The PDK used here is IHP SG13G2 with a modified .lib file: the timing, capacitance and power values were changed, while the .lef, .gds and wire RC files are unchanged. All results below are for the modified .lib, and differ from what the original PDK gives.

===== config.mk =====
export PLATFORM = ihp-sg13g2
export DESIGN_NAME = buart_ext_flat
export DESIGN_NICKNAME = d
export VERILOG_FILES = /design/src/rtl/buart_ext_if.sv /design/src/rtl/buart_ext.sv /design/src/flat_wrapper.sv
export SDC_FILE = /design/constraint.sdc
export NUM_CORES = 1
export LEC_CHECK = 0
export ABC_AREA = 1
export BUFFER_PORTS_ARGS = -buffer_cell sg13g2_buf_2
export CAP_MARGIN = 20
export CORE_AREA = 18 18 183 186
export CTS_CLUSTER_SIZE = 6
export DETAILED_ROUTE_END_ITERATION = 12
export DIE_AREA = 0 0 201 204
export GPL_ROUTABILITY_DRIVEN = 0
export LIB_FILES = /design/modified/sg13g2_stdcell_typ_1p20V_25C.lib
export SYNTH_ARGS = -nofsm -noshare
export SYNTH_HDL_FRONTEND = slang
export SYNTH_SLANG_ARGS = --single-unit

===== constraint.sdc =====
create_clock -name clk -period 2.9 [get_ports clk]
set_clock_uncertainty 0.1 [all_clocks]
set_input_delay 0.29 -clock clk [delete_from_list [all_inputs] [get_ports clk]]
set_output_delay 0.29 -clock clk [all_outputs]
set_load 0.05 [all_outputs]

===== src/rtl/buart_ext_if.sv =====
`default_nettype none
// +------------------------------------------------------------------------+
// | Module   : buart_ext_if                                                |
// | Purpose  : CPU-side bus bundle for the buart_ext serial transceiver.   |
// | Signals  : wr/tx_data push into the TX FIFO, rd pops the RX FIFO,      |
// |            rx_data/valid show the RX head, busy/tx_full report TX      |
// |            state, clr_err clears overrun/frame_err/parity_err.         |
// | Modports : master = CPU side, slave = transceiver side.                |
// | Revision : 1.0  initial release                                        |
// +------------------------------------------------------------------------+
interface buart_ext_if #(
  parameter int DATA_BITS = 8
);
  logic                 wr;
  logic [DATA_BITS-1:0] tx_data;
  logic                 rd;
  logic [DATA_BITS-1:0] rx_data;
  logic                 valid;
  logic                 busy;
  logic                 tx_full;
  logic                 clr_err;
  logic                 overrun;
  logic                 frame_err;
  logic                 parity_err;

  modport master (
    output wr, tx_data, rd, clr_err,
    input  rx_data, valid, busy, tx_full, overrun, frame_err, parity_err
  );

  modport slave (
    input  wr, tx_data, rd, clr_err,
    output rx_data, valid, busy, tx_full, overrun, frame_err, parity_err
  );
endinterface
`default_nettype wire


===== src/rtl/buart_ext.sv =====
`default_nettype none
// +------------------------------------------------------------------------+
// | Module   : buart_ext                                                   |
// | Purpose  : Full-duplex UART with configurable data width, parity and   |
// |            stop bits, TX/RX FIFOs and sticky receive error flags.      |
// | Ports    : clk     - single clock                                      |
// |            resetq  - asynchronous active-low reset                     |
// |            tx      - serial output, idle high                          |
// |            rx      - serial input, asynchronous to clk                 |
// |            bus     - buart_ext_if.slave CPU-side bundle                |
// | Revision : 1.0  initial release                                        |
// +------------------------------------------------------------------------+
module buart_ext #(
  parameter int FREQ_HZ   = 6000000,
  parameter int BAUDS     = 9600,
  parameter int DATA_BITS = 8,
  parameter int PARITY    = 0,
  parameter int STOP_BITS = 1,
  parameter int TX_DEPTH  = 4,
  parameter int RX_DEPTH  = 4
) (
  input  logic       clk,
  input  logic       resetq,
  output logic       tx,
  input  logic       rx,
  buart_ext_if.slave bus
);
  localparam int C_DIV   = FREQ_HZ / BAUDS;
  localparam int C_PB    = (PARITY != 0) ? 1 : 0;
  localparam int C_FRAME = 1 + DATA_BITS + C_PB + STOP_BITS;
  localparam int C_CW    = $clog2(C_DIV);
  localparam int C_TAW   = $clog2(TX_DEPTH);
  localparam int C_RAW   = $clog2(RX_DEPTH);
  localparam logic [C_CW-1:0] C_BIT_LAST  = C_CW'(C_DIV - 1);
  localparam logic [C_CW-1:0] C_HALF_LAST = C_CW'(C_DIV / 2 - 1);
  localparam logic [2:0]      C_LAST_DBIT = 3'(DATA_BITS - 1);

  localparam logic [0:0] C_TX_IDLE   = 1'b0;
  localparam logic [0:0] C_TX_SHIFT  = 1'b1;
  localparam logic [2:0] C_RX_IDLE   = 3'd0;
  localparam logic [2:0] C_RX_START  = 3'd1;
  localparam logic [2:0] C_RX_DATA   = 3'd2;
  localparam logic [2:0] C_RX_PARITY = 3'd3;
  localparam logic [2:0] C_RX_STOP   = 3'd4;

  // Odd parity makes the total count of ones odd, even makes it even.
  function automatic logic par_bit(input logic [DATA_BITS-1:0] d);
    return (PARITY == 1) ? ~^d : ^d;
  endfunction

  // ---------------- TX FIFO ----------------
  logic [DATA_BITS-1:0] r_tx_mem [TX_DEPTH];
  logic [C_TAW:0]       r_tx_wp, r_tx_rp;
  logic                 w_tx_empty, w_tx_full, w_tx_push, w_tx_load;
  logic [DATA_BITS-1:0] w_tx_head;

  assign w_tx_empty = (r_tx_wp == r_tx_rp);
  assign w_tx_full  = (r_tx_wp[C_TAW] != r_tx_rp[C_TAW]) &&
                      (r_tx_wp[C_TAW-1:0] == r_tx_rp[C_TAW-1:0]);
  // A full FIFO still accepts a write when the shifter pops in the same cycle.
  assign w_tx_push  = bus.wr && (!w_tx_full || w_tx_load);
  assign w_tx_head  = r_tx_mem[r_tx_rp[C_TAW-1:0]];
  assign bus.tx_full = w_tx_full;

  always_ff @(posedge clk) begin
    if (w_tx_push) r_tx_mem[r_tx_wp[C_TAW-1:0]] <= bus.tx_data;
  end

  always_ff @(posedge clk or negedge resetq) begin
    if (!resetq) begin
      r_tx_wp <= '0;
      r_tx_rp <= '0;
    end else begin
      if (w_tx_push) r_tx_wp <= r_tx_wp + 1'b1;
      if (w_tx_load) r_tx_rp <= r_tx_rp + 1'b1;
    end
  end

  // ---------------- TX FSM ----------------
  logic [0:0]         r_tx_state, w_tx_next;
  logic [C_CW-1:0]    r_tx_cnt;
  logic [3:0]         r_tx_bits;
  logic [C_FRAME-2:0] r_tx_sr;
  logic [C_FRAME-1:0] w_tx_frame;
  logic               r_tx;
  logic               w_tx_bit_end, w_tx_frame_end;

  assign w_tx_bit_end   = (r_tx_cnt == '0);
  assign w_tx_frame_end = w_tx_bit_end && (r_tx_bits == 4'd0);
  assign tx             = r_tx;

  always_comb begin
    w_tx_frame               = '1;
    w_tx_frame[0]            = 1'b0;
    w_tx_frame[DATA_BITS:1]  = w_tx_head;
    if (C_PB != 0) w_tx_frame[DATA_BITS+1] = par_bit(w_tx_head);
  end

  always_ff @(posedge clk or negedge resetq) begin
    if (!resetq) r_tx_state <= C_TX_IDLE;
    else         r_tx_state <= w_tx_next;
  end

  always_comb begin
    w_tx_next = r_tx_state;
    case (r_tx_state)
      C_TX_IDLE:  if (!w_tx_empty) w_tx_next = C_TX_SHIFT;
      C_TX_SHIFT: if (w_tx_frame_end && w_tx_empty) w_tx_next = C_TX_IDLE;
      default:    w_tx_next = C_TX_IDLE;
    endcase
  end

  // Reloading straight out of the last stop bit keeps frames contiguous.
  always_comb begin
    w_tx_load = 1'b0;
    bus.busy  = !w_tx_empty || (r_tx_state == C_TX_SHIFT);
    if (!w_tx_empty) begin
      if (r_tx_state == C_TX_IDLE) w_tx_load = 1'b1;
      else if (w_tx_frame_end)     w_tx_load = 1'b1;
    end
  end

  // The start bit goes out on the load edge; the shifter holds the rest.
  always_ff @(posedge clk or negedge resetq) begin
    if (!resetq) begin
      r_tx      <= 1'b1;
      r_tx_sr   <= '1;
      r_tx_cnt  <= '0;
      r_tx_bits <= 4'd0;
    end else if (w_tx_load) begin
      r_tx      <= 1'b0;
      r_tx_sr   <= w_tx_frame[C_FRAME-1:1];
      r_tx_cnt  <= C_BIT_LAST;
      r_tx_bits <= 4'(C_FRAME - 1);
    end else if (r_tx_state == C_TX_SHIFT) begin
      if (!w_tx_bit_end) begin
        r_tx_cnt <= r_tx_cnt - 1'b1;
      end else if (r_tx_bits != 4'd0) begin
        r_tx      <= r_tx_sr[0];
        r_tx_sr   <= {1'b1, r_tx_sr[C_FRAME-2:1]};
        r_tx_bits <= r_tx_bits - 1'b1;
        r_tx_cnt  <= C_BIT_LAST;
      end else begin
        r_tx <= 1'b1;
      end
    end
  end

  // ---------------- RX synchroniser and FSM ----------------
  logic                 r_rx_s1, r_rx_s2;
  logic [2:0]           r_rx_state, w_rx_next;
  logic [C_CW-1:0]      r_rx_cnt;
  logic [2:0]           r_rx_bits;
  logic [DATA_BITS-1:0] r_rx_sr;
  logic                 r_rx_par;
  logic                 w_rx_tick, w_rx_done, w_rx_perr, w_rx_ferr;

  always_ff @(posedge clk or negedge resetq) begin
    if (!resetq) begin
      r_rx_s1 <= 1'b1;
      r_rx_s2 <= 1'b1;
    end else begin
      r_rx_s1 <= rx;
      r_rx_s2 <= r_rx_s1;
    end
  end

  assign w_rx_tick = (r_rx_cnt == '0);

  always_ff @(posedge clk or negedge resetq) begin
    if (!resetq) r_rx_state <= C_RX_IDLE;
    else         r_rx_state <= w_rx_next;
  end

  always_comb begin
    w_rx_next = r_rx_state;
    case (r_rx_state)
      C_RX_IDLE:   if (!r_rx_s2) w_rx_next = C_RX_START;
      C_RX_START:  if (w_rx_tick) w_rx_next = r_rx_s2 ? C_RX_IDLE : C_RX_DATA;
      C_RX_DATA:   if (w_rx_tick && (r_rx_bits == C_LAST_DBIT))
                     w_rx_next = (C_PB != 0) ? C_RX_PARITY : C_RX_STOP;
      C_RX_PARITY: if (w_rx_tick) w_rx_next = C_RX_STOP;
      C_RX_STOP:   if (w_rx_tick) w_rx_next = C_RX_IDLE;
      default:     w_rx_next = C_RX_IDLE;
    endcase
  end

  // The frame is finished at the first stop-bit sample; a second stop bit
  // simply looks like idle line to the next IDLE state.
  always_comb begin
    w_rx_done = (r_rx_state == C_RX_STOP) && w_rx_tick;
    w_rx_ferr = w_rx_done && !r_rx_s2;
    w_rx_perr = w_rx_done && (C_PB != 0) && (r_rx_par != par_bit(r_rx_sr));
  end

  // Counter idles at half a bit so the START check lands mid-bit.
  always_ff @(posedge clk or negedge resetq) begin
    if (!resetq) begin
      r_rx_cnt  <= '0;
      r_rx_bits <= 3'd0;
      r_rx_sr   <= '0;
      r_rx_par  <= 1'b0;
    end else if (r_rx_state == C_RX_IDLE) begin
      r_rx_cnt  <= C_HALF_LAST;
      r_rx_bits <= 3'd0;
    end else if (!w_rx_tick) begin
      r_rx_cnt <= r_rx_cnt - 1'b1;
    end else begin
      r_rx_cnt <= C_BIT_LAST;
      if (r_rx_state == C_RX_DATA) begin
        r_rx_sr   <= {r_rx_s2, r_rx_sr[DATA_BITS-1:1]};
        r_rx_bits <= r_rx_bits + 1'b1;
      end
      if (r_rx_state == C_RX_PARITY) r_rx_par <= r_rx_s2;
    end
  end

  // ---------------- RX FIFO and sticky flags ----------------
  logic [DATA_BITS-1:0] r_rx_mem [RX_DEPTH];
  logic [C_RAW:0]       r_rx_wp, r_rx_rp;
  logic                 w_rx_empty, w_rx_full, w_rx_push, w_rx_pop, w_ovr;
  logic                 r_ovr, r_ferr, r_perr;

  assign w_rx_empty = (r_rx_wp == r_rx_rp);
  assign w_rx_full  = (r_rx_wp[C_RAW] != r_rx_rp[C_RAW]) &&
                      (r_rx_wp[C_RAW-1:0] == r_rx_rp[C_RAW-1:0]);
  assign w_rx_pop   = bus.rd && !w_rx_empty;
  assign w_rx_push  = w_rx_done && (!w_rx_full || w_rx_pop);
  assign w_ovr      = w_rx_done && w_rx_full && !w_rx_pop;

  assign bus.valid      = !w_rx_empty;
  assign bus.rx_data    = w_rx_empty ? '0 : r_rx_mem[r_rx_rp[C_RAW-1:0]];
  assign bus.overrun    = r_ovr;
  assign bus.frame_err  = r_ferr;
  assign bus.parity_err = r_perr;

  always_ff @(posedge clk) begin
    if (w_rx_push) r_rx_mem[r_rx_wp[C_RAW-1:0]] <= r_rx_sr;
  end

  // A new error outranks clr_err in the same cycle.
  always_ff @(posedge clk or negedge resetq) begin
    if (!resetq) begin
      r_rx_wp <= '0;
      r_rx_rp <= '0;
      r_ovr   <= 1'b0;
      r_ferr  <= 1'b0;
      r_perr  <= 1'b0;
    end else begin
      if (w_rx_push) r_rx_wp <= r_rx_wp + 1'b1;
      if (w_rx_pop)  r_rx_rp <= r_rx_rp + 1'b1;
      if (w_ovr)            r_ovr  <= 1'b1;
      else if (bus.clr_err) r_ovr  <= 1'b0;
      if (w_rx_ferr)        r_ferr <= 1'b1;
      else if (bus.clr_err) r_ferr <= 1'b0;
      if (w_rx_perr)        r_perr <= 1'b1;
      else if (bus.clr_err) r_perr <= 1'b0;
    end
  end
endmodule
`default_nettype wire


===== src/flat_wrapper.sv =====
// flat-port wrapper written by rule: the top's interface ports become plain ports
module buart_ext_flat 
#(
  parameter int FREQ_HZ   = 6000000,
  parameter int BAUDS     = 9600,
  parameter int DATA_BITS = 8,
  parameter int PARITY    = 0,
  parameter int STOP_BITS = 1,
  parameter int TX_DEPTH  = 4,
  parameter int RX_DEPTH  = 4
)
  (clk, resetq, tx, rx, bus_wr, bus_tx_data, bus_rd, bus_clr_err, bus_rx_data, bus_valid, bus_busy, bus_tx_full, bus_overrun, bus_frame_err, bus_parity_err);
  buart_ext_if #(.DATA_BITS(DATA_BITS)) bus_i ();
  input  logic clk;
  input  logic resetq;
  output logic tx;
  input  logic rx;
  input wire logic [$bits(bus_i.wr)-1:0] bus_wr;
  input wire logic [$bits(bus_i.tx_data)-1:0] bus_tx_data;
  input wire logic [$bits(bus_i.rd)-1:0] bus_rd;
  input wire logic [$bits(bus_i.clr_err)-1:0] bus_clr_err;
  output wire logic [$bits(bus_i.rx_data)-1:0] bus_rx_data;
  output wire logic [$bits(bus_i.valid)-1:0] bus_valid;
  output wire logic [$bits(bus_i.busy)-1:0] bus_busy;
  output wire logic [$bits(bus_i.tx_full)-1:0] bus_tx_full;
  output wire logic [$bits(bus_i.overrun)-1:0] bus_overrun;
  output wire logic [$bits(bus_i.frame_err)-1:0] bus_frame_err;
  output wire logic [$bits(bus_i.parity_err)-1:0] bus_parity_err;
  assign bus_i.wr = bus_wr;
  assign bus_i.tx_data = bus_tx_data;
  assign bus_i.rd = bus_rd;
  assign bus_i.clr_err = bus_clr_err;
  assign bus_rx_data = bus_i.rx_data;
  assign bus_valid = bus_i.valid;
  assign bus_busy = bus_i.busy;
  assign bus_tx_full = bus_i.tx_full;
  assign bus_overrun = bus_i.overrun;
  assign bus_frame_err = bus_i.frame_err;
  assign bus_parity_err = bus_i.parity_err;
  buart_ext #(.FREQ_HZ(FREQ_HZ), .BAUDS(BAUDS), .DATA_BITS(DATA_BITS), .PARITY(PARITY), .STOP_BITS(STOP_BITS), .TX_DEPTH(TX_DEPTH), .RX_DEPTH(RX_DEPTH)) u_core (.clk(clk), .resetq(resetq), .tx(tx), .rx(rx), .bus(bus_i));
endmodule

===== ihp-sg13g2_excerpts/config.mk =====
# Excerpt of ihp-sg13g2/config.mk
# A value set with ?= is a default, which the design's own settings replace.
export DONT_USE_CELLS += \
sg13g2_lgcp_1 \
sg13g2_sighold \
sg13g2_slgcp_1 \
sg13g2_dfrbp_2
export IO_PLACER_V ?= Metal2
export IO_PLACER_H ?= Metal3
export CORE_MARGIN ?= 17.5
export PLACE_DENSITY ?= 0.65
export MIN_ROUTING_LAYER    ?= Metal2
export MAX_ROUTING_LAYER    ?= Metal5

===== ihp-sg13g2_excerpts/tech.lef =====
# Excerpt of ihp-sg13g2/lef/sg13g2_tech.lef
LAYER Metal2
  TYPE ROUTING ;
  DIRECTION VERTICAL ;
  PITCH 0.48 ;
  WIDTH 0.20 ;
END Metal2
LAYER Metal3
  TYPE ROUTING ;
  DIRECTION HORIZONTAL ;
  PITCH 0.42 ;
  WIDTH 0.20 ;
END Metal3
LAYER Metal4
  TYPE ROUTING ;
  DIRECTION VERTICAL ;
  PITCH 0.48 ;
  WIDTH 0.20 ;
END Metal4
LAYER Metal5
  TYPE ROUTING ;
  DIRECTION HORIZONTAL ;
  PITCH 0.42 ;
  WIDTH 0.20 ;
END Metal5
# Excerpt of ihp-sg13g2/lef/sg13g2_stdcell.lef
SITE CoreSite
  CLASS CORE ;
  SIZE 0.48 BY 3.78 ;
END CoreSite

===== ihp-sg13g2_excerpts/setRC.tcl =====
# Excerpt of ihp-sg13g2/setRC.tcl
# kohm/um and pF/um, for estimates until the routed wires are extracted.
set_layer_rc -layer Metal2 -resistance 2.53519E-03 -capacitance 1.69121E-04
set_layer_rc -layer Metal3 -resistance 1.54329E-03 -capacitance 1.82832E-04
set_layer_rc -layer Metal4 -resistance 6.31424E-04 -capacitance 1.66454E-04
set_layer_rc -layer Metal5 -resistance 6.84051E-04 -capacitance 8.57431E-05
set_wire_rc -signal -resistance 2.07259E-03 -capacitance 1.73072E-04
set_wire_rc -clock -resistance 2.48603E-03 -capacitance 1.44812E-04

===== ihp-sg13g2_excerpts/modified/cells.lib =====
/* modified .lib (not the original values) */
/* Excerpt of the modified library that the flow read. It holds, for a selection of cell families,
   the type with the most instances after synthesis (run 1). It also covers part of the worst setup
   path after layout (run 1). Delay tables are given for some arcs of that path, cut to the rows and
   columns near its slews and loads. Where several tables fit an arc's edges, the slowest sets its
   delay; tables that set no delay on this path are left out. Further tables are examples, with
   their first few index points only. Other cells, attributes and tables are omitted. */
/* /design/modified/sg13g2_stdcell_typ_1p20V_25C.lib (modified) */
library (sg13g2_stdcell_typ_1p20V_25C) {
  delay_model : table_lookup;
  capacitive_load_unit (1,pf);
  leakage_power_unit : "1pW";
  time_unit : "1ns";
  voltage_unit : "1V";
  nom_voltage : 1.2;
  power_lut_template (POWER_7x7ds1) {
    variable_1 : input_transition_time;
    variable_2 : total_output_net_capacitance;
  }
  lu_table_template (TIMING_DELAY_7x7ds1) {
    variable_1 : input_net_transition;
    variable_2 : total_output_net_capacitance;
  }
  power_lut_template (passive_POWER_7x1ds1) {
    variable_1 : input_transition_time;
  }
  cell (sg13g2_a21oi_1) {
    area : 9.072;
    cell_leakage_power : 111.043;
    pin (Y) {
      direction : "output";
      function : "!((A1*A2)+B1)";
      max_capacitance : 0.3;
      timing () {
        related_pin : "A1";
        timing_sense : negative_unate;
        timing_type : combinational;
        cell_rise (TIMING_DELAY_7x7ds1) {
          index_1 ("0.0186, 0.0966");
          index_2 ("0.001, 0.0234, 0.039");
          values ( \
            "0.055354, 0.21087, 0.317108", \
            "0.0857244, 0.249171, 0.35591" \
          );
        }
      }
    }
    pin (A1) {
      direction : "input";
      capacitance : 0.00244128;
    }
    pin (A2) {
      direction : "input";
      capacitance : 0.00247009;
    }
    pin (B1) {
      direction : "input";
      capacitance : 0.00233141;
    }
  }
  cell (sg13g2_buf_1) {
    area : 7.2576;
    cell_leakage_power : 75.0156;
    pin (X) {
      direction : "output";
      function : "A";
      max_capacitance : 0.3;
    }
    pin (A) {
      direction : "input";
      capacitance : 0.00192388;
    }
  }
  cell (sg13g2_buf_2) {
    area : 9.072;
    pin (X) {
      direction : "output";
      function : "A";
      max_capacitance : 0.6;
      timing () {
        related_pin : "A";
        timing_sense : positive_unate;
        timing_type : combinational;
        cell_fall (TIMING_DELAY_7x7ds1) {
          index_1 ("0.0186, 0.0966");
          index_2 ("0.0468, 0.078, 0.1296");
          values ( \
            "0.147082, 0.189247, 0.258222", \
            "0.192179, 0.234446, 0.303379" \
          );
        }
      }
    }
    pin (A) {
      direction : "input";
      capacitance : 0.00222637;
    }
  }
  cell (sg13g2_dfrbpq_1) {
    area : 48.9888;
    cell_leakage_power : 377.782;
    pin (Q) {
      direction : "output";
      function : "IQ";
      max_capacitance : 0.3;
      timing () {
        related_pin : "CLK";
        timing_sense : non_unate;
        timing_type : rising_edge;
        cell_rise (TIMING_DELAY_7x7ds1) {
          index_1 ("0.0186, 0.0966, 0.174");
          index_2 ("0.001, 0.0234, 0.039");
          values ( \
            "0.131302, 0.186107, 0.222492", \
            "0.162862, 0.21815, 0.254633", \
            "0.184424, 0.23961, 0.276084" \
          );
        }
      }
    }
    pin (CLK) {
      direction : "input";
      capacitance : 0.00196647;
      internal_power () {
        rise_power (passive_POWER_7x1ds1) {
          index_1 ("0.0186, 0.0966, 0.174");
          values ( \
            "0.0112677, 0.0108737, 0.0109006" \
          );
        }
      }
    }
    pin (D) {
      direction : "input";
      capacitance : 0.00100793;
    }
    pin (RESET_B) {
      direction : "input";
      capacitance : 0.00361153;
    }
    ff (IQ,IQN) {
      clear : "RESET_B'";
      clocked_on : "CLK";
      next_state : "D";
    }
  }
  cell (sg13g2_inv_1) {
    area : 5.4432;
    cell_leakage_power : 65.5233;
    pin (Y) {
      direction : "output";
      function : "!(A)";
      max_capacitance : 0.3;
      timing () {
        related_pin : "A";
        timing_sense : negative_unate;
        timing_type : combinational;
        cell_fall (TIMING_DELAY_7x7ds1) {
          index_1 ("0.0966, 0.174");
          index_2 ("0.001, 0.0234");
          values ( \
            "0.0488116, 0.144955", \
            "0.0620004, 0.186831" \
          );
        }
      }
    }
    pin (A) {
      direction : "input";
      capacitance : 0.00295347;
    }
  }
  cell (sg13g2_nand2_1) {
    area : 7.2576;
    cell_leakage_power : 63.3716;
    pin (Y) {
      direction : "output";
      function : "!(A*B)";
      max_capacitance : 0.3;
      timing () {
        related_pin : "B";
        timing_sense : negative_unate;
        timing_type : combinational;
        cell_fall (TIMING_DELAY_7x7ds1) {
          index_1 ("0.0186, 0.0966");
          index_2 ("0.001, 0.0234");
          values ( \
            "0.0308536, 0.112794", \
            "0.0525311, 0.145253" \
          );
        }
      }
      internal_power () {
        related_pin : "B";
        rise_power (POWER_7x7ds1) {
          index_1 ("0.0186, 0.0966");
          index_2 ("0.001, 0.0234, 0.039");
          values ( \
            "0.00224424, 0.00241398, 0.00238558", \
            "0.00206872, 0.00225736, 0.00226334" \
          );
        }
      }
    }
    pin (A) {
      direction : "input";
      capacitance : 0.00199129;
    }
    pin (B) {
      direction : "input";
      capacitance : 0.0020549;
    }
  }
  cell (sg13g2_nand2b_1) {
    area : 9.072;
    pin (Y) {
      direction : "output";
      function : "!(!A_N*B)";
      max_capacitance : 0.3;
      timing () {
        related_pin : "B";
        timing_sense : negative_unate;
        timing_type : combinational;
        cell_fall (TIMING_DELAY_7x7ds1) {
          index_1 ("0.0186, 0.0966, 0.174");
          index_2 ("0.001, 0.0234, 0.039, 0.0648");
          values ( \
            "0.0333128, 0.116605, 0.172887, 0.265807", \
            "0.0538288, 0.14781, 0.204905, 0.29821", \
            "0.0663748, 0.174971, 0.234912, 0.329525" \
          );
        }
      }
    }
    pin (A_N) {
      direction : "input";
      capacitance : 0.0015471;
    }
    pin (B) {
      direction : "input";
      capacitance : 0.00208751;
    }
  }
  cell (sg13g2_nor2_2) {
    area : 10.8864;
    cell_leakage_power : 96.1994;
    pin (Y) {
      direction : "output";
      function : "!(A+B)";
      max_capacitance : 0.3;
      timing () {
        related_pin : "A";
        timing_sense : negative_unate;
        timing_type : combinational;
        cell_rise (TIMING_DELAY_7x7ds1) {
          index_1 ("0.0186, 0.0966");
          index_2 ("0.001, 0.0234, 0.039");
          values ( \
            "0.0492433, 0.132754, 0.18945", \
            "0.0784101, 0.171122, 0.228814" \
          );
        }
      }
    }
    pin (A) {
      direction : "input";
      capacitance : 0.00597742;
    }
    pin (B) {
      direction : "input";
      capacitance : 0.00577245;
    }
  }
  cell (sg13g2_o21ai_1) {
    area : 9.072;
    cell_leakage_power : 89.9144;
    pin (Y) {
      direction : "output";
      function : "!((A1+A2)*B1)";
      max_capacitance : 0.3;
      timing () {
        related_pin : "B1";
        timing_sense : negative_unate;
        timing_type : combinational;
        when : "(!A1 * A2)";
        cell_rise (TIMING_DELAY_7x7ds1) {
          index_1 ("0.0966, 0.174, 0.3294");
          index_2 ("0.001, 0.0234");
          values ( \
            "0.0484922, 0.142838", \
            "0.0606369, 0.177947", \
            "0.0778494, 0.234329" \
          );
        }
      }
      internal_power () {
        related_pin : "B1";
        rise_power (POWER_7x7ds1) {
          index_1 ("0.0186, 0.0966, 0.174");
          index_2 ("0.001, 0.0234");
          values ( \
            "0.00170888, 0.00222709", \
            "0.00155412, 0.00198893", \
            "0.00170374, 0.00184296" \
          );
        }
      }
    }
    pin (A1) {
      direction : "input";
      capacitance : 0.00320297;
    }
    pin (A2) {
      direction : "input";
      capacitance : 0.00317357;
    }
    pin (B1) {
      direction : "input";
      capacitance : 0.00304915;
    }
  }
  cell (sg13g2_or2_1) {
    area : 9.072;
    cell_leakage_power : 68.937;
    pin (X) {
      direction : "output";
      function : "(A+B)";
      max_capacitance : 0.3;
      timing () {
        related_pin : "A";
        timing_sense : positive_unate;
        timing_type : combinational;
        cell_rise (TIMING_DELAY_7x7ds1) {
          index_1 ("0.0186, 0.0966");
          index_2 ("0.001, 0.0234");
          values ( \
            "0.0749677, 0.162714", \
            "0.124395, 0.212837" \
          );
        }
      }
    }
    pin (A) {
      direction : "input";
      capacitance : 0.00172812;
    }
    pin (B) {
      direction : "input";
      capacitance : 0.00160798;
    }
  }
  cell (sg13g2_tiehi) {
    area : 7.2576;
    cell_leakage_power : 49.9368;
    pin (L_HI) {
      direction : "output";
      function : "1";
    }
  }
  cell (sg13g2_xnor2_1) {
    area : 14.5152;
    cell_leakage_power : 126.599;
    pin (Y) {
      direction : "output";
      function : "!(A^B)";
      max_capacitance : 0.3;
      timing () {
        related_pin : "B";
        timing_sense : positive_unate;
        timing_type : combinational;
        when : "A";
        cell_rise (TIMING_DELAY_7x7ds1) {
          index_1 ("0.0966, 0.174, 0.3294");
          index_2 ("0.001, 0.0234, 0.039");
          values ( \
            "0.0802648, 0.13493, 0.169494", \
            "0.0973432, 0.152723, 0.187454", \
            "0.121466, 0.178844, 0.213407" \
          );
        }
      }
    }
    pin (A) {
      direction : "input";
      capacitance : 0.00483474;
    }
    pin (B) {
      direction : "input";
      capacitance : 0.00437595;
    }
  }
}

# results with the modified .lib
Yosys cells after proc, flatten, opt, wreduce, memory -nomap -nowiden
Memories as Yosys holds them, arrays and structs flattened.
Index checks and enable logic that the tools add are counted.
{ "classes": {"n_eq_ne": 17, "add_sub_neg": 8, "n_reduce_logical": 39, "bitwise": 2, "n_mux": 42} }
{ "op_table": {"columns": ["cell", "n"], "rows": [
  ["$mux 10", 6],
  ["$mux 9", 4],
  ["$mux 3", 8],
  ["$logic_not 10->1", 2],
  ["$sub 10x1->10 const B", 2],
  ["$mux 1", 16],
  ["$mux 4", 4],
  ["$add 3x1->3 const B", 5],
  ["$pmux 3 s5", 1],
  ["$reduce_bool 2->1", 7],
  ["$logic_and 1x1->1", 12],
  ["$mux 8", 1],
  ["$ne 2x1->1 const B", 4],
  ["$eq 3x2->1 const B", 2],
  ["$eq 3x3->1", 2],
  ["$eq 3x3->1 const B", 2],
  ["$logic_not 1->1", 6],
  ["$reduce_and 2->1", 3],
  ["$reduce_and 3->1", 2],
  ["$reduce_and 5->1", 1],
  ["$eq 2x2->1", 2],
  ["$logic_not 4->1", 1],
  ["$reduce_bool 4->1", 1],
  ["$sub 4x1->4 const B", 1],
  ["9 further kinds", 13]
]} }
{ "totals": {"memories": 2, "ram_bits": 64, "word_cells": 127, "register_bits": 65, "out_inout_bits": 15, "input_bits": 14} }
{ "mem_list": {"columns": ["name", "depth", "width", "read_ports", "rd_ports_with_merged_regs", "wr", "line_no", "rtl"], "rows": [
  ["u_core.r_rx_mem", 4, 8, 1, 0, 1, "buart_ext.sv:219", "logic [DATA_BITS-1:0] r_rx_mem [RX_DEPTH];"],
  ["u_core.r_tx_mem", 4, 8, 1, 0, 1, "buart_ext.sv:52", "logic [DATA_BITS-1:0] r_tx_mem [TX_DEPTH];"]
]} }

Longest topological paths before layout
Gate-level depths: netlist (run 1).
{ "depth": {"depth_word": 9, "depth_mapped": 15, "ltp_nobuf": 12} }

Worst setup path before layout (run 1)
Ideal clock, no wire load.
{ "synth_timing": {"kind": "flip-flop to output port", "start": "register u_core.r_rx_wp[0]", "end": "output port bus_rx_data[0]", "arrival_time_ps": 1069, "n_path_buf": 2, "required_ps": 2510, "path_stages_with_launch": 9, "path_slack_ps": 1441, "cell_sequence": "dfrbpq_1 -> buf_1 -> xnor2_1 -> nand2_1 -> inv_1 -> nand2b_1 -> buf_1 -> o21ai_1 -> inv_1"} }
{ "synth_between": {"elab_chain_cells": 2} }
{ "synth_lines": {"columns": ["element", "line_no", "rtl"], "rows": [
  ["start, declared", "buart_ext.sv:220", "logic [C_RAW:0] r_rx_wp, r_rx_rp;"],
  ["start signal, assigned", "buart_ext.sv:250", "if (w_rx_push) r_rx_wp <= r_rx_wp + 1'b1;"],
  ["$eq 3x3->1", "buart_ext.sv:224", "assign w_rx_empty = (r_rx_wp == r_rx_rp);"],
  ["$mux 8", "buart_ext.sv:232", "assign bus.rx_data = w_rx_empty ? '0 : r_rx_mem[r_rx_rp[C_RAW-1:0]];"],
  ["end, declared", "flat_wrapper.sv:22", "output wire logic [$bits(bus_i.rx_data)-1:0] bus_rx_data;"]
]} }
No other way between the ends.

Final worst setup path (run 1)
{ "layout_timing": {"start": "register u_core.r_rx_rp[0]", "end": "output port bus_rx_data[3]"} }
{ "layout_between": {"elab_chain_cells": 2, "elab_cells_between_ends": 3, "classes_between": "eq/ne (1); mux (1); memory (1)"} }
{ "layout_lines": {"columns": ["element", "line_no", "rtl"], "rows": [
  ["start, declared", "buart_ext.sv:220", null],
  ["start signal, assigned", "buart_ext.sv:251", "if (w_rx_pop) r_rx_rp <= r_rx_rp + 1'b1;"],
  ["$mem_v2 4x8 / $eq 3x3->1 (equally long branches)", null, null],
  ["$mux 8 *", "buart_ext.sv:232", null]
]} }
Mark *: on every way between the ends. The rest lies on a longest branch, timed or not.

Cells and area after synthesis (run 1), for the excerpt's cell types
{ "synth_cells_by_type": {"columns": ["lib_cell", "n", "area_um2"], "rows": [
  ["nand2_1", 217, 1574.9],
  ["dfrbpq_1", 128, 6270.6],
  ["inv_1", 107, 582.4],
  ["o21ai_1", 83, 753.0],
  ["nand2b_1", 43, 390.1],
  ["xnor2_1", 19, 275.8],
  ["buf_1", 16, 116.1],
  ["buf_2", 6, 54.4],
  ["nor2_2", 5, 54.4],
  ["a21oi_1", 4, 36.3],
  ["or2_1", 1, 9.1],
  ["tiehi", 1, 7.3],
  ["types not in the excerpt (15)", 141, 1571.3],
  ["all cells", 771, 11695.6]
]} }

Slew, load and delay along the final worst setup path (run 1)
With extracted wires. A load is pins plus wire; the timer also models wire resistance, so a delay can differ from the table's value at that load.
{ "layout_launch": {"kind": "flip-flop to output port", "launch_clk_at_ns": 0.4252} }
{ "layout_arcs": {"columns": ["lib_cell", "arc", "edges", "wire_delay_in_ns", "in_slew_ns", "load_cap_pF", "arc_delay_ns", "t_out_ns"], "rows": [
  ["dfrbpq_1", "CLK->Q", "rise->rise", 0.0000, 0.0244, 0.0297, 0.2029, 0.6281],
  ["xnor2_1", "B->Y", "rise->rise", 0.0005, 0.1058, 0.0036, 0.0886, 0.7172],
  ["nand2_1", "B->Y", "rise->fall", 0.0000, 0.0580, 0.0035, 0.0515, 0.7688],
  ["inv_1", "A->Y", "fall->rise", 0.0000, 0.0328, 0.0054, 0.0462, 0.8150],
  ["nand2b_1", "B->Y", "rise->fall", 0.0000, 0.0389, 0.0242, 0.1272, 0.9422],
  ["buf_1", "A->X", "fall->fall", 0.0005, 0.1294, 0.0254, 0.1864, 1.1292],
  ["o21ai_1", "B1->Y", "fall->rise", 0.0002, 0.1027, 0.0084, 0.0810, 1.2104],
  ["inv_1", "A->Y", "rise->fall", 0.0001, 0.1162, 0.0026, 0.0596, 1.2701],
  ["buf_2", "A->X", "fall->fall", 0.0000, 0.0395, 0.0532, 0.1673, 1.4374]
]} }
{ "layout_capture": {"arrival_time_ns": 1.4381, "required_ns": 2.5100, "path_slack_ns": 1.0719} }

# results with the modified .lib
==> results of run 1 <==
## flip-flops by register name (all words and copies together), names as in the netlist, 3 cells and up
signal / count
u_core.r_rx_state: 3
u_core.r_rx_rp: 3
u_core.r_tx_bits: 4
u_core.r_rx_wp: 3
u_core.r_tx_wp: 3
u_core.r_tx_sr: 8
u_core.r_rx_cnt: 10
u_core.r_tx_mem: 32
u_core.r_rx_sr: 8
u_core.r_rx_bits: 3
u_core.r_rx_mem: 32
u_core.r_tx_rp: 3
u_core.r_tx_cnt: 10
## where the power goes
group	internal, uW	switching, uW
Combinational	333	374
Clock	1260	546
Sequential	3020	128
## layout make-up
class | count | area (sq um)
clock buffer | 49 | 1504
fill | 1579 | 13560
inverter | 112 | 622.3
multi-input combinational | 488 | 4278
sequential | 128 | 6271
tie | 65 | 471.7
timing repair buffer | 79 | 676.8
## stage by stage
stage                     worst slack (ns)  hold WS [ns]
final                                1.072       0.03118
after global routing                0.9077      0.005563
after CTS                            1.001      0.003531
after detailed placement             1.176       0.05457
after global placement               1.226       0.05315
after floorplan                      1.441       0.05242
## worst min-delay path, delay by kind of cell
kind | cells | cell delay, ns
AOI/OAI and AO/OA | 1 | 0.07
buffers and inverters | 2 | 0.16
## metal layers
layer | global-route usage | vias to the layer above | part of all wire | routed length (microns)
Metal5 | 0 | - | 0 | 0
Metal4 | 0 | 0 | 0.015 | 281
Metal3 | 0.09840 | 66 | 0.42 | 7678
Metal2 | 0.1566 | 2168 | 0.56 | 10330
Metal1 | - | 2789 | - | -
## worst min path at each step
stage	from	end	slack [ns]	depth (start not counted)
after floorplan	u_core.r_rx_s1$_DFF_PN1_	u_core.r_rx_s2$_DFF_PN1_	0.05	0
after global placement	u_core.r_rx_s1$_DFF_PN1_	u_core.r_rx_s2$_DFF_PN1_	0.05	0
after detailed placement	u_core.r_rx_s1$_DFF_PN1_	u_core.r_rx_s2$_DFF_PN1_	0.05	0
after CTS	bus_tx_data[7]	u_core.r_tx_mem[2][7]$_DFFE_PP_	0.004	3
after global routing	bus_tx_data[2]	u_core.r_tx_mem[1][2]$_DFFE_PP_	0.006	3
final	bus_tx_data[2]	u_core.r_tx_mem[1][2]$_DFFE_PP_	0.03	3
## layout by cell type, fill, tap and decap left out
cell           Yosys  final
a21oi_1            4      4
xor2_1             3      3
buf_8              7     33
inv_2              4      4
dlygate4sd3_1      0      6
nand2b_1          43     43
nor3_1             1      1
nand3b_1           4      4
inv_1            107    107
a21o_1             3      3
tiehi              1     64
buf_1             16     46
buf_2              6     27
or2_1              1      1
tielo              1      1
nand3_1           50     50
nor2_2             5      5
inv_4              1      1
nand2_2            5      5
nand2b_2           1      1
buf_16             0     16
dfrbpq_1         128    128
nand4_1           45     45
xnor2_1           19     19
nor2_1             3      3
o21ai_1           83     83
nor2b_1            1      1
nand2_1          217    217
## repair_timing
| action | in CTS | in global routing |
|---|---|---|
| gates resized for setup | 0 | 0 |
| hold buffers | 5 | 1 |
| hold endpoints to repair | 9 | 2 |
## cells by family after synthesis
group | count (synthesis) | share of synthesized area
buf+inv | 153 | 0.09680
flops | 128 | 0.5361
other cells | 2 | 0.001241
xor+xnor | 22 | 0.02730
simple gates | 376 | 0.2678
compound gates | 90 | 0.07074
==> metrics.md, run 1 <==
| Metric | Value |
|---|---|
| Synthesis-to-finish area growth | `18.20%` |
| R2R cell count | `13` |
| Cell count along the critical path | `8` |
| Count leader, synth | `nand2_1` |
| Initial drt markers | `~200` |
| Hold WC Path Type | `in2reg` |
| Post-Route WL | `around 18,000 microns` |
| Placed Area | `between 10,000 and 15,000 sq um` |
| Core Util, Final | `0.5048` |
| Max-slew headroom | `0.8558` |
| Post-CTS Setup Bufs | `0` |
| Gr ovfl total | `0` |
| Setup TNS | `0 ns` |
| Via density | `~5.5` |
| Share of the synthesized area in the top cell type | `0.5361` |
| Max IR drop VDD | `6154 uV` |
| Yosys cell types | `27` |
| Cell family with most CP delay | `buffers and inverters` |
| Synth top area cells | `dfrbpq_1 (54%), nand2_1 (13%), o21ai_1 (6.4%)` |
| Final Cell Area | `about 14,000 sq um` |
| # IOs | `29` |
| Number of cells produced by synthesis | `771` |
| Worst setup EP type | `output pin` |
| Worst path slowest cell | `dfrbpq_1` |
| Top post-synthesis cells by count | `nand2_1 (217), dfrbpq_1 (128), inv_1 (107), o21ai_1 (83), nand3_1 (50)` |
| Fmax | `roughly 0.55 GHz` |
| Routed vias | `5,023` |
| Pins over their fanout limit | `1` |
| Period utilisation layout | `0.6304` |
| Dpl cells | `866` |
| RSZ-0062 raised after global routing | `false` |
| Required @ worst endpoint | `approximately 2.5 ns` |
| Reg2Reg Setup Slack | `about 1.2 ns` |
| Post-synthesis sequential area ratio | `0.5361` |
| First-pass GRT wire length | `roughly 30,000 microns` |
| Crit-path cells | `xnor2_1, nand2_1, inv_1, nand2b_1, buf_1, o21ai_1, inv_1, buf_2` |
| FF-to-FF Start | `u_core.r_tx_cnt[0]$_DFFE_PN0P_` |
| Peak fanout along the critical path | `6` |
| Syn_area_per_cell | `roughly 15 sq um` |
| Clk buf depth | `3` |
| Final setup viols | `0` |
| Critical path class | `reg2out` |
| Vias in the first global route | `around 5,200` |
| Worst setup path end | `bus_rx_data[3]` |
| Diodes inserted | `0` |
| DRC errors left | `0` |
| Final Instance Count excl. Fillers | `921` |
| Worst path max stage delay | `roughly 0.2 ns` |
| Nets | `937` |
| Initial antenna violation count | `0` |
| Yosys reg bits | `roughly 130` |
| Final Hold Fails | `0` |
| Crit start category | `flip-flop` |
| ANT nets after route | `0` |
| Max-cap violation count | `0` |
| Crit path top cell by count | `inv_1` |
| Failing checks | `max-fanout violations` |
| Worst skew pair latency | `roughly 0.43 ns` |
| First drt pass iteration count | `4` |
| Well Taps | `0` |
| CTS Sinks | `roughly 130` |
| Pleak | `~0.77 uW` |
| Power, Total | `roughly 5700 uW` |
| Crit path arrival time | `approximately 1.4 ns` |
| DP Wirelength | `~13,000 microns` |
| H-Tree Depth | `5` |
| Pwr Density | `between 400 and 500 nW/um^2` |
| Mapped cell area | `approximately 12,000 sq um` |
| Max-slew violations | `0` |
| Core ar. | `approximately 27,000 sq um` |
| Die H | `between 200 and 250 microns` |
| Worst Tran Pin Value | `0.3617 ns` |
| Area of the die | `~41,000 sq um` |
| Buffers & Inverters on Critical Path | `4` |
| CTS tree | `built` |
| Area leader, netlist | `dfrbpq_1` |
| GRT Resource Usage Total | `0.06242` |
| Clock root buffer | `buf_8` |
| RR Endpoint | `u_core.r_tx_sr[2]$_DFFE_PN1P_` |
| DR WL/cell | `around 20 microns` |
| Starting density of the core | `0.4271` |
| Share of cells above drive strength 1 | `0.09989` |
| Die width | `approximately 200 microns` |
| Status | `complete, but fails checks` |
| Reg clk slew, reported paths | `around 0.02 ns` |
| Inserted Clock Buffers | `a little under 50` |
| Port Buffers | `27` |
| Top_reg_cell synth | `dfrbpq_1` |
| FP Rows | `44` |
| Critical Path Start | `u_core.r_rx_rp[0]$_DFFE_PN0P_` |
| Minimum clock period | `roughly 1.8 ns` |
| Pin count of the biggest net entering global routing | `17` |
| Synth Warn # | `1` |
Note: power is estimated with default switching activity, not from simulation.
==> inputs of run 2 (changes only) <==
Settings changed: ABC_AREA 1 to 0, CORE_AREA 18 18 183 186 to 18 18 177 180, DIE_AREA 0 0 201 204 to 0 0 195 198.
Clock period 2.9 ns to 1.55 ns, I/O delays scaled along.
# results with the modified .lib
==> run 2 against run 1 <==
The run still ends with max-fanout violations unresolved. Die area shrank 5.8%. Core utilization grew 5.2 points. Area after synthesis shrank 6.2%. Non-clock buffer count grew 43. First-iteration DRC count shrank 13%.
==> metrics.md, run 2 <==
| Metric | Value |
|---|---|
| Post-synthesis sequential area ratio | `0.5713 (+0.03520)` |
| RR Endpoint | `u_core.r_tx_mem[0][3]$_DFFE_PP_` |
| Share of cells above drive strength 1 | `0.1916 (+0.09169)` |
| FP Rows | `42 (-4.5%)` |
| Status | `complete, but fails checks` |
| Sink of the worst hold path | `u_core.r_rx_s2$_DFF_PN1_` |
| Sw Share | `0.1888 (+0.003484)` |
| Routed Metal2 length | `9870 microns (-4.5%)` |
| Synthesis-to-finish area growth | `27.59%` |
| First-pass GRT wire length | `27,770 microns (-8.3%)` |
| Synth Warn # | `1 (unchanged)` |
| Share of the synthesized area in the top cell type | `0.5713 (+0.03520)` |
| Fmax | `0.6588 GHz` |
| CTS Sinks | `128 (unchanged)` |
| Hold_ws | `0.06168 ns (+0.03051 ns)` |
| Port Buffers | `27 (unchanged)` |
| Max IR drop VDD | `12,530 uV (+100%)` |
| Pwr Density | `774.9 nW/um^2 (+89%)` |
| Final setup viols | `0 (unchanged)` |
| Clock root buffer | `buf_8` |
| Post-Route WL | `17,430 microns (-4.7%)` |
| Reg2Reg Setup Slack | `0.03 ns (-1.14 ns)` |
| Pins over their fanout limit | `1 (unchanged)` |
| Pin count of the biggest net entering global routing | `17 (unchanged)` |
| Sequential share of power | `0.556 (about the same)` |
| Worst setup EP type | `flip-flop` |
| Vias in the first global route | `4,325 (-16%)` |
| DR WL/cell | `25.30 microns (+27%)` |
| Area of the die | `38,610 sq um (-5.8%)` |
| Core ar. | `25,150 sq um (-8.2%)` |
| DP Worst Slack | `-0.1576 ns (-1.334 ns)` |
| Metal3 routed WL | `7175 microns (-6.6%)` |
| FF-to-FF Start | `u_core.r_tx_cnt[8]$_DFFE_PN0P_` |
| GRT Resource Usage Total | `0.06153 (-0.0008823)` |
| Final worst setup slack | `0.03206 ns (-1.040 ns)` |
| Peak fanout along the critical path | `8 (+2)` |
| Routed wl Metal4 | `384 microns (+37%)` |
| Commonest non-fill, non-tap cell in the layout | `dfrbpq_1` |
| ANT nets after route | `0 (unchanged)` |
| Die width | `195 microns (-3.0%)` |
| Core Util, Final | `0.5569 (+0.05202)` |
| Top_reg_cell synth | `dfrbpq_1` |
| Nets | `704 (-25%)` |
| Reg clk slew, reported paths | `0.03 ns (about the same)` |
| Initial drt markers | `179 (-13%)` |
| Hold WC Path Type | `reg2reg` |
| Comb power frac | `0.132 (+0.007)` |
| Yosys reg bits | `128 (unchanged)` |
| Number of cells produced by synthesis | `493 (-36%)` |
| Starting density of the core | `0.4364 (+0.009322)` |
| Mapped cell area | `10,980 sq um (-6.2%)` |
| RSZ-0062 raised after global routing | `true` |
| Hold Path Depth | `0 (-3)` |
| Period utilisation layout | `0.9793` |
| Most frequent cells in the layout | `dfrbpq_1 (121), mux2_1 (73), tiehi (64)` |
| Diodes inserted | `0 (unchanged)` |
| Inserted Clock Buffers | `49 (unchanged)` |
| Area leader, netlist | `dfrbpq_1` |
| Power, Total | `10,850 uW (+92%)` |
| Clock power frac | `0.312 (-0.006)` |
| Setup TNS | `0 ns (unchanged)` |
| Syn_area_per_cell | `22.26 sq um (+47%)` |
| Final Hold Fails | `0 (unchanged)` |
| Count leader, synth | `dfrbpq_1` |
| Top post-synthesis cells by count | `dfrbpq_1 (128), mux2_1 (73), buf_1 (24), nand2_1 (23), o21ai_1 (23)` |
| Pleak | `0.6745 uW (-13%)` |
| Minimum clock period | `1.518 ns` |
| Initial antenna violation count | `0 (unchanged)` |
| DRC errors left | `0 (unchanged)` |
| Gr ovfl total | `0 (unchanged)` |
| Failing checks | `max-fanout violations` |
| First drt pass iteration count | `4 (unchanged)` |
| Worst skew pair latency | `0.42 ns (about the same)` |
| Critical path class | `reg2reg` |
| Crit path arrival time | `1.74 ns (+0.30 ns)` |
| Fill cells | `1,269 (-20%)` |
| Max-slew violations | `0 (unchanged)` |
| DP Wirelength | `12,270 microns (-8.0%)` |
| Clk buf depth | `3 (unchanged)` |
| Pint | `8802 uW (+91%)` |
| Well Taps | `0 (unchanged)` |
| H-Tree Depth | `5 (unchanged)` |
| Max-cap violation count | `0 (unchanged)` |
| Die H | `198 microns (-2.9%)` |
| Worst Tran Pin Value | `0.4136 ns (+0.05187 ns)` |
| Routed vias | `4,107 (-18%)` |
| Synth top area cells | `dfrbpq_1 (57%), mux2_1 (12%), mux4_1 (5.6%)` |
| Via density | `5.961 (+9.3%)` |
| R2R cell count | `7 (-6)` |
| Required @ worst endpoint | `1.77 ns (-0.74 ns)` |
| Net Sw Power | `2048 uW (+95%)` |
| Yosys cell types | `37 (+37%)` |
| Max-slew headroom | `0.8351 (-0.02068)` |
| Crit start category | `flip-flop` |
| Worst min-delay path startpoint | `u_core.r_rx_s1$_DFF_PN1_` |
| CTS tree | `built` |
| # IOs | `29 (unchanged)` |
run 2: changes by cell type after synthesis, moves of 34 or more:
cell	change
inv_1	-90
mux2_1	+73
nand2_1	-194
nand2b_1	-34
nand3_1	-34
nand4_1	-38
o21ai_1	-60
run 2: cells by family after synthesis:
kind of cell              Yosys count  synth area share
and+or+nand+nor                   135            0.1180
DFF                               128            0.5713
muxes                              89            0.1762
buffers and inverters              56           0.04579
AOI/OAI and AO/OA                  53           0.04759
xor gates and xnor gates           30           0.03968
other                               2          0.001323
run 2: final cells by class:
class | count | area, sq um | share of cell area
Sequential cell | 128 | 6283 | 0.4487
Inverter | 17 | 94.35 | 0.006738
Timing Repair Buffer | 122 | 1390 | 0.09925
Multi-Input combinational cell | 307 | 4253 | 0.3037
Clock buffer | 50 | 1511 | 0.1079
Tie cell | 65 | 471.7 | 0.03369
run 2: how the worst max path moves through the flow:
stage	slack (ns)	depth (start not counted)	start	endpoint
finish	0.03	7	u_core.r_tx_cnt[8]$_DFFE_PN0P_	u_core.r_tx_mem[0][3]$_DFFE_PP_
global route	-0.07	7	u_core.r_tx_cnt[0]$_DFFE_PN0P_	u_core.r_tx_mem[0][3]$_DFFE_PP_
CTS	-0.003	4	u_core.r_rx_rp[0]$_DFFE_PN0P_	bus_rx_data[3]
detailed placement	-0.16	6	u_core.r_tx_cnt[8]$_DFFE_PN0P_	u_core.r_tx_mem[3][4]$_DFFE_PP_
global placement	-0.11	6	u_core.r_tx_cnt[8]$_DFFE_PN0P_	u_core.r_tx_mem[3][3]$_DFFE_PP_
floorplan	-0.02	9	u_core.r_rx_cnt[0]$_DFF_PN0_	u_core.r_rx_mem[3][0]$_DFFE_PP_
run 2: what timing repair did:
item,CTS,global route
pin swaps,4,15
endpoints found under the hold margin,45,0
setup buffers,6,10
setup endpoints to repair,48,103
hold buffers,13,0
gates resized for setup,31,40
run 2: worst max-delay path: stages (launching register included):
cell	delay, ns
dfrbpq_1	0.16
nor3_2	0.17
buf_1	0.16
nand4_1	0.15
o21ai_1	0.24
o21ai_1	0.11
buf_4	0.16
mux2_1	0.17
run 2: power groups by stage:
stage               sequential, uW  clock (uW)  combinational (uW)
CTS                           6030        3420                1380
floorplan                     5910           0                1090
global route                  6110        3590                1590
global placement              6030           0                1280
detailed placement            6050           0                1330
finish                        6040        3380                1430
run 2: metrics by stage:
step | instance area (sq um) | std cells
after detailed placement | 11780 | 612
after CTS | 13720 | 681
after floorplan | 11430 | 556
after global routing | 14000 | 689
final | 14000 | 689
after global placement | 11780 | 612
run 2: layer usage:
metal | up-vias | share of wire | track usage
Metal1 | 2189 | - | -
Metal2 | 1845 | 0.57 | 0.1610
Metal3 | 73 | 0.41 | 0.09337
Metal4 | 0 | 0.022 | 0.0001159
Metal5 | - | 0 | 0
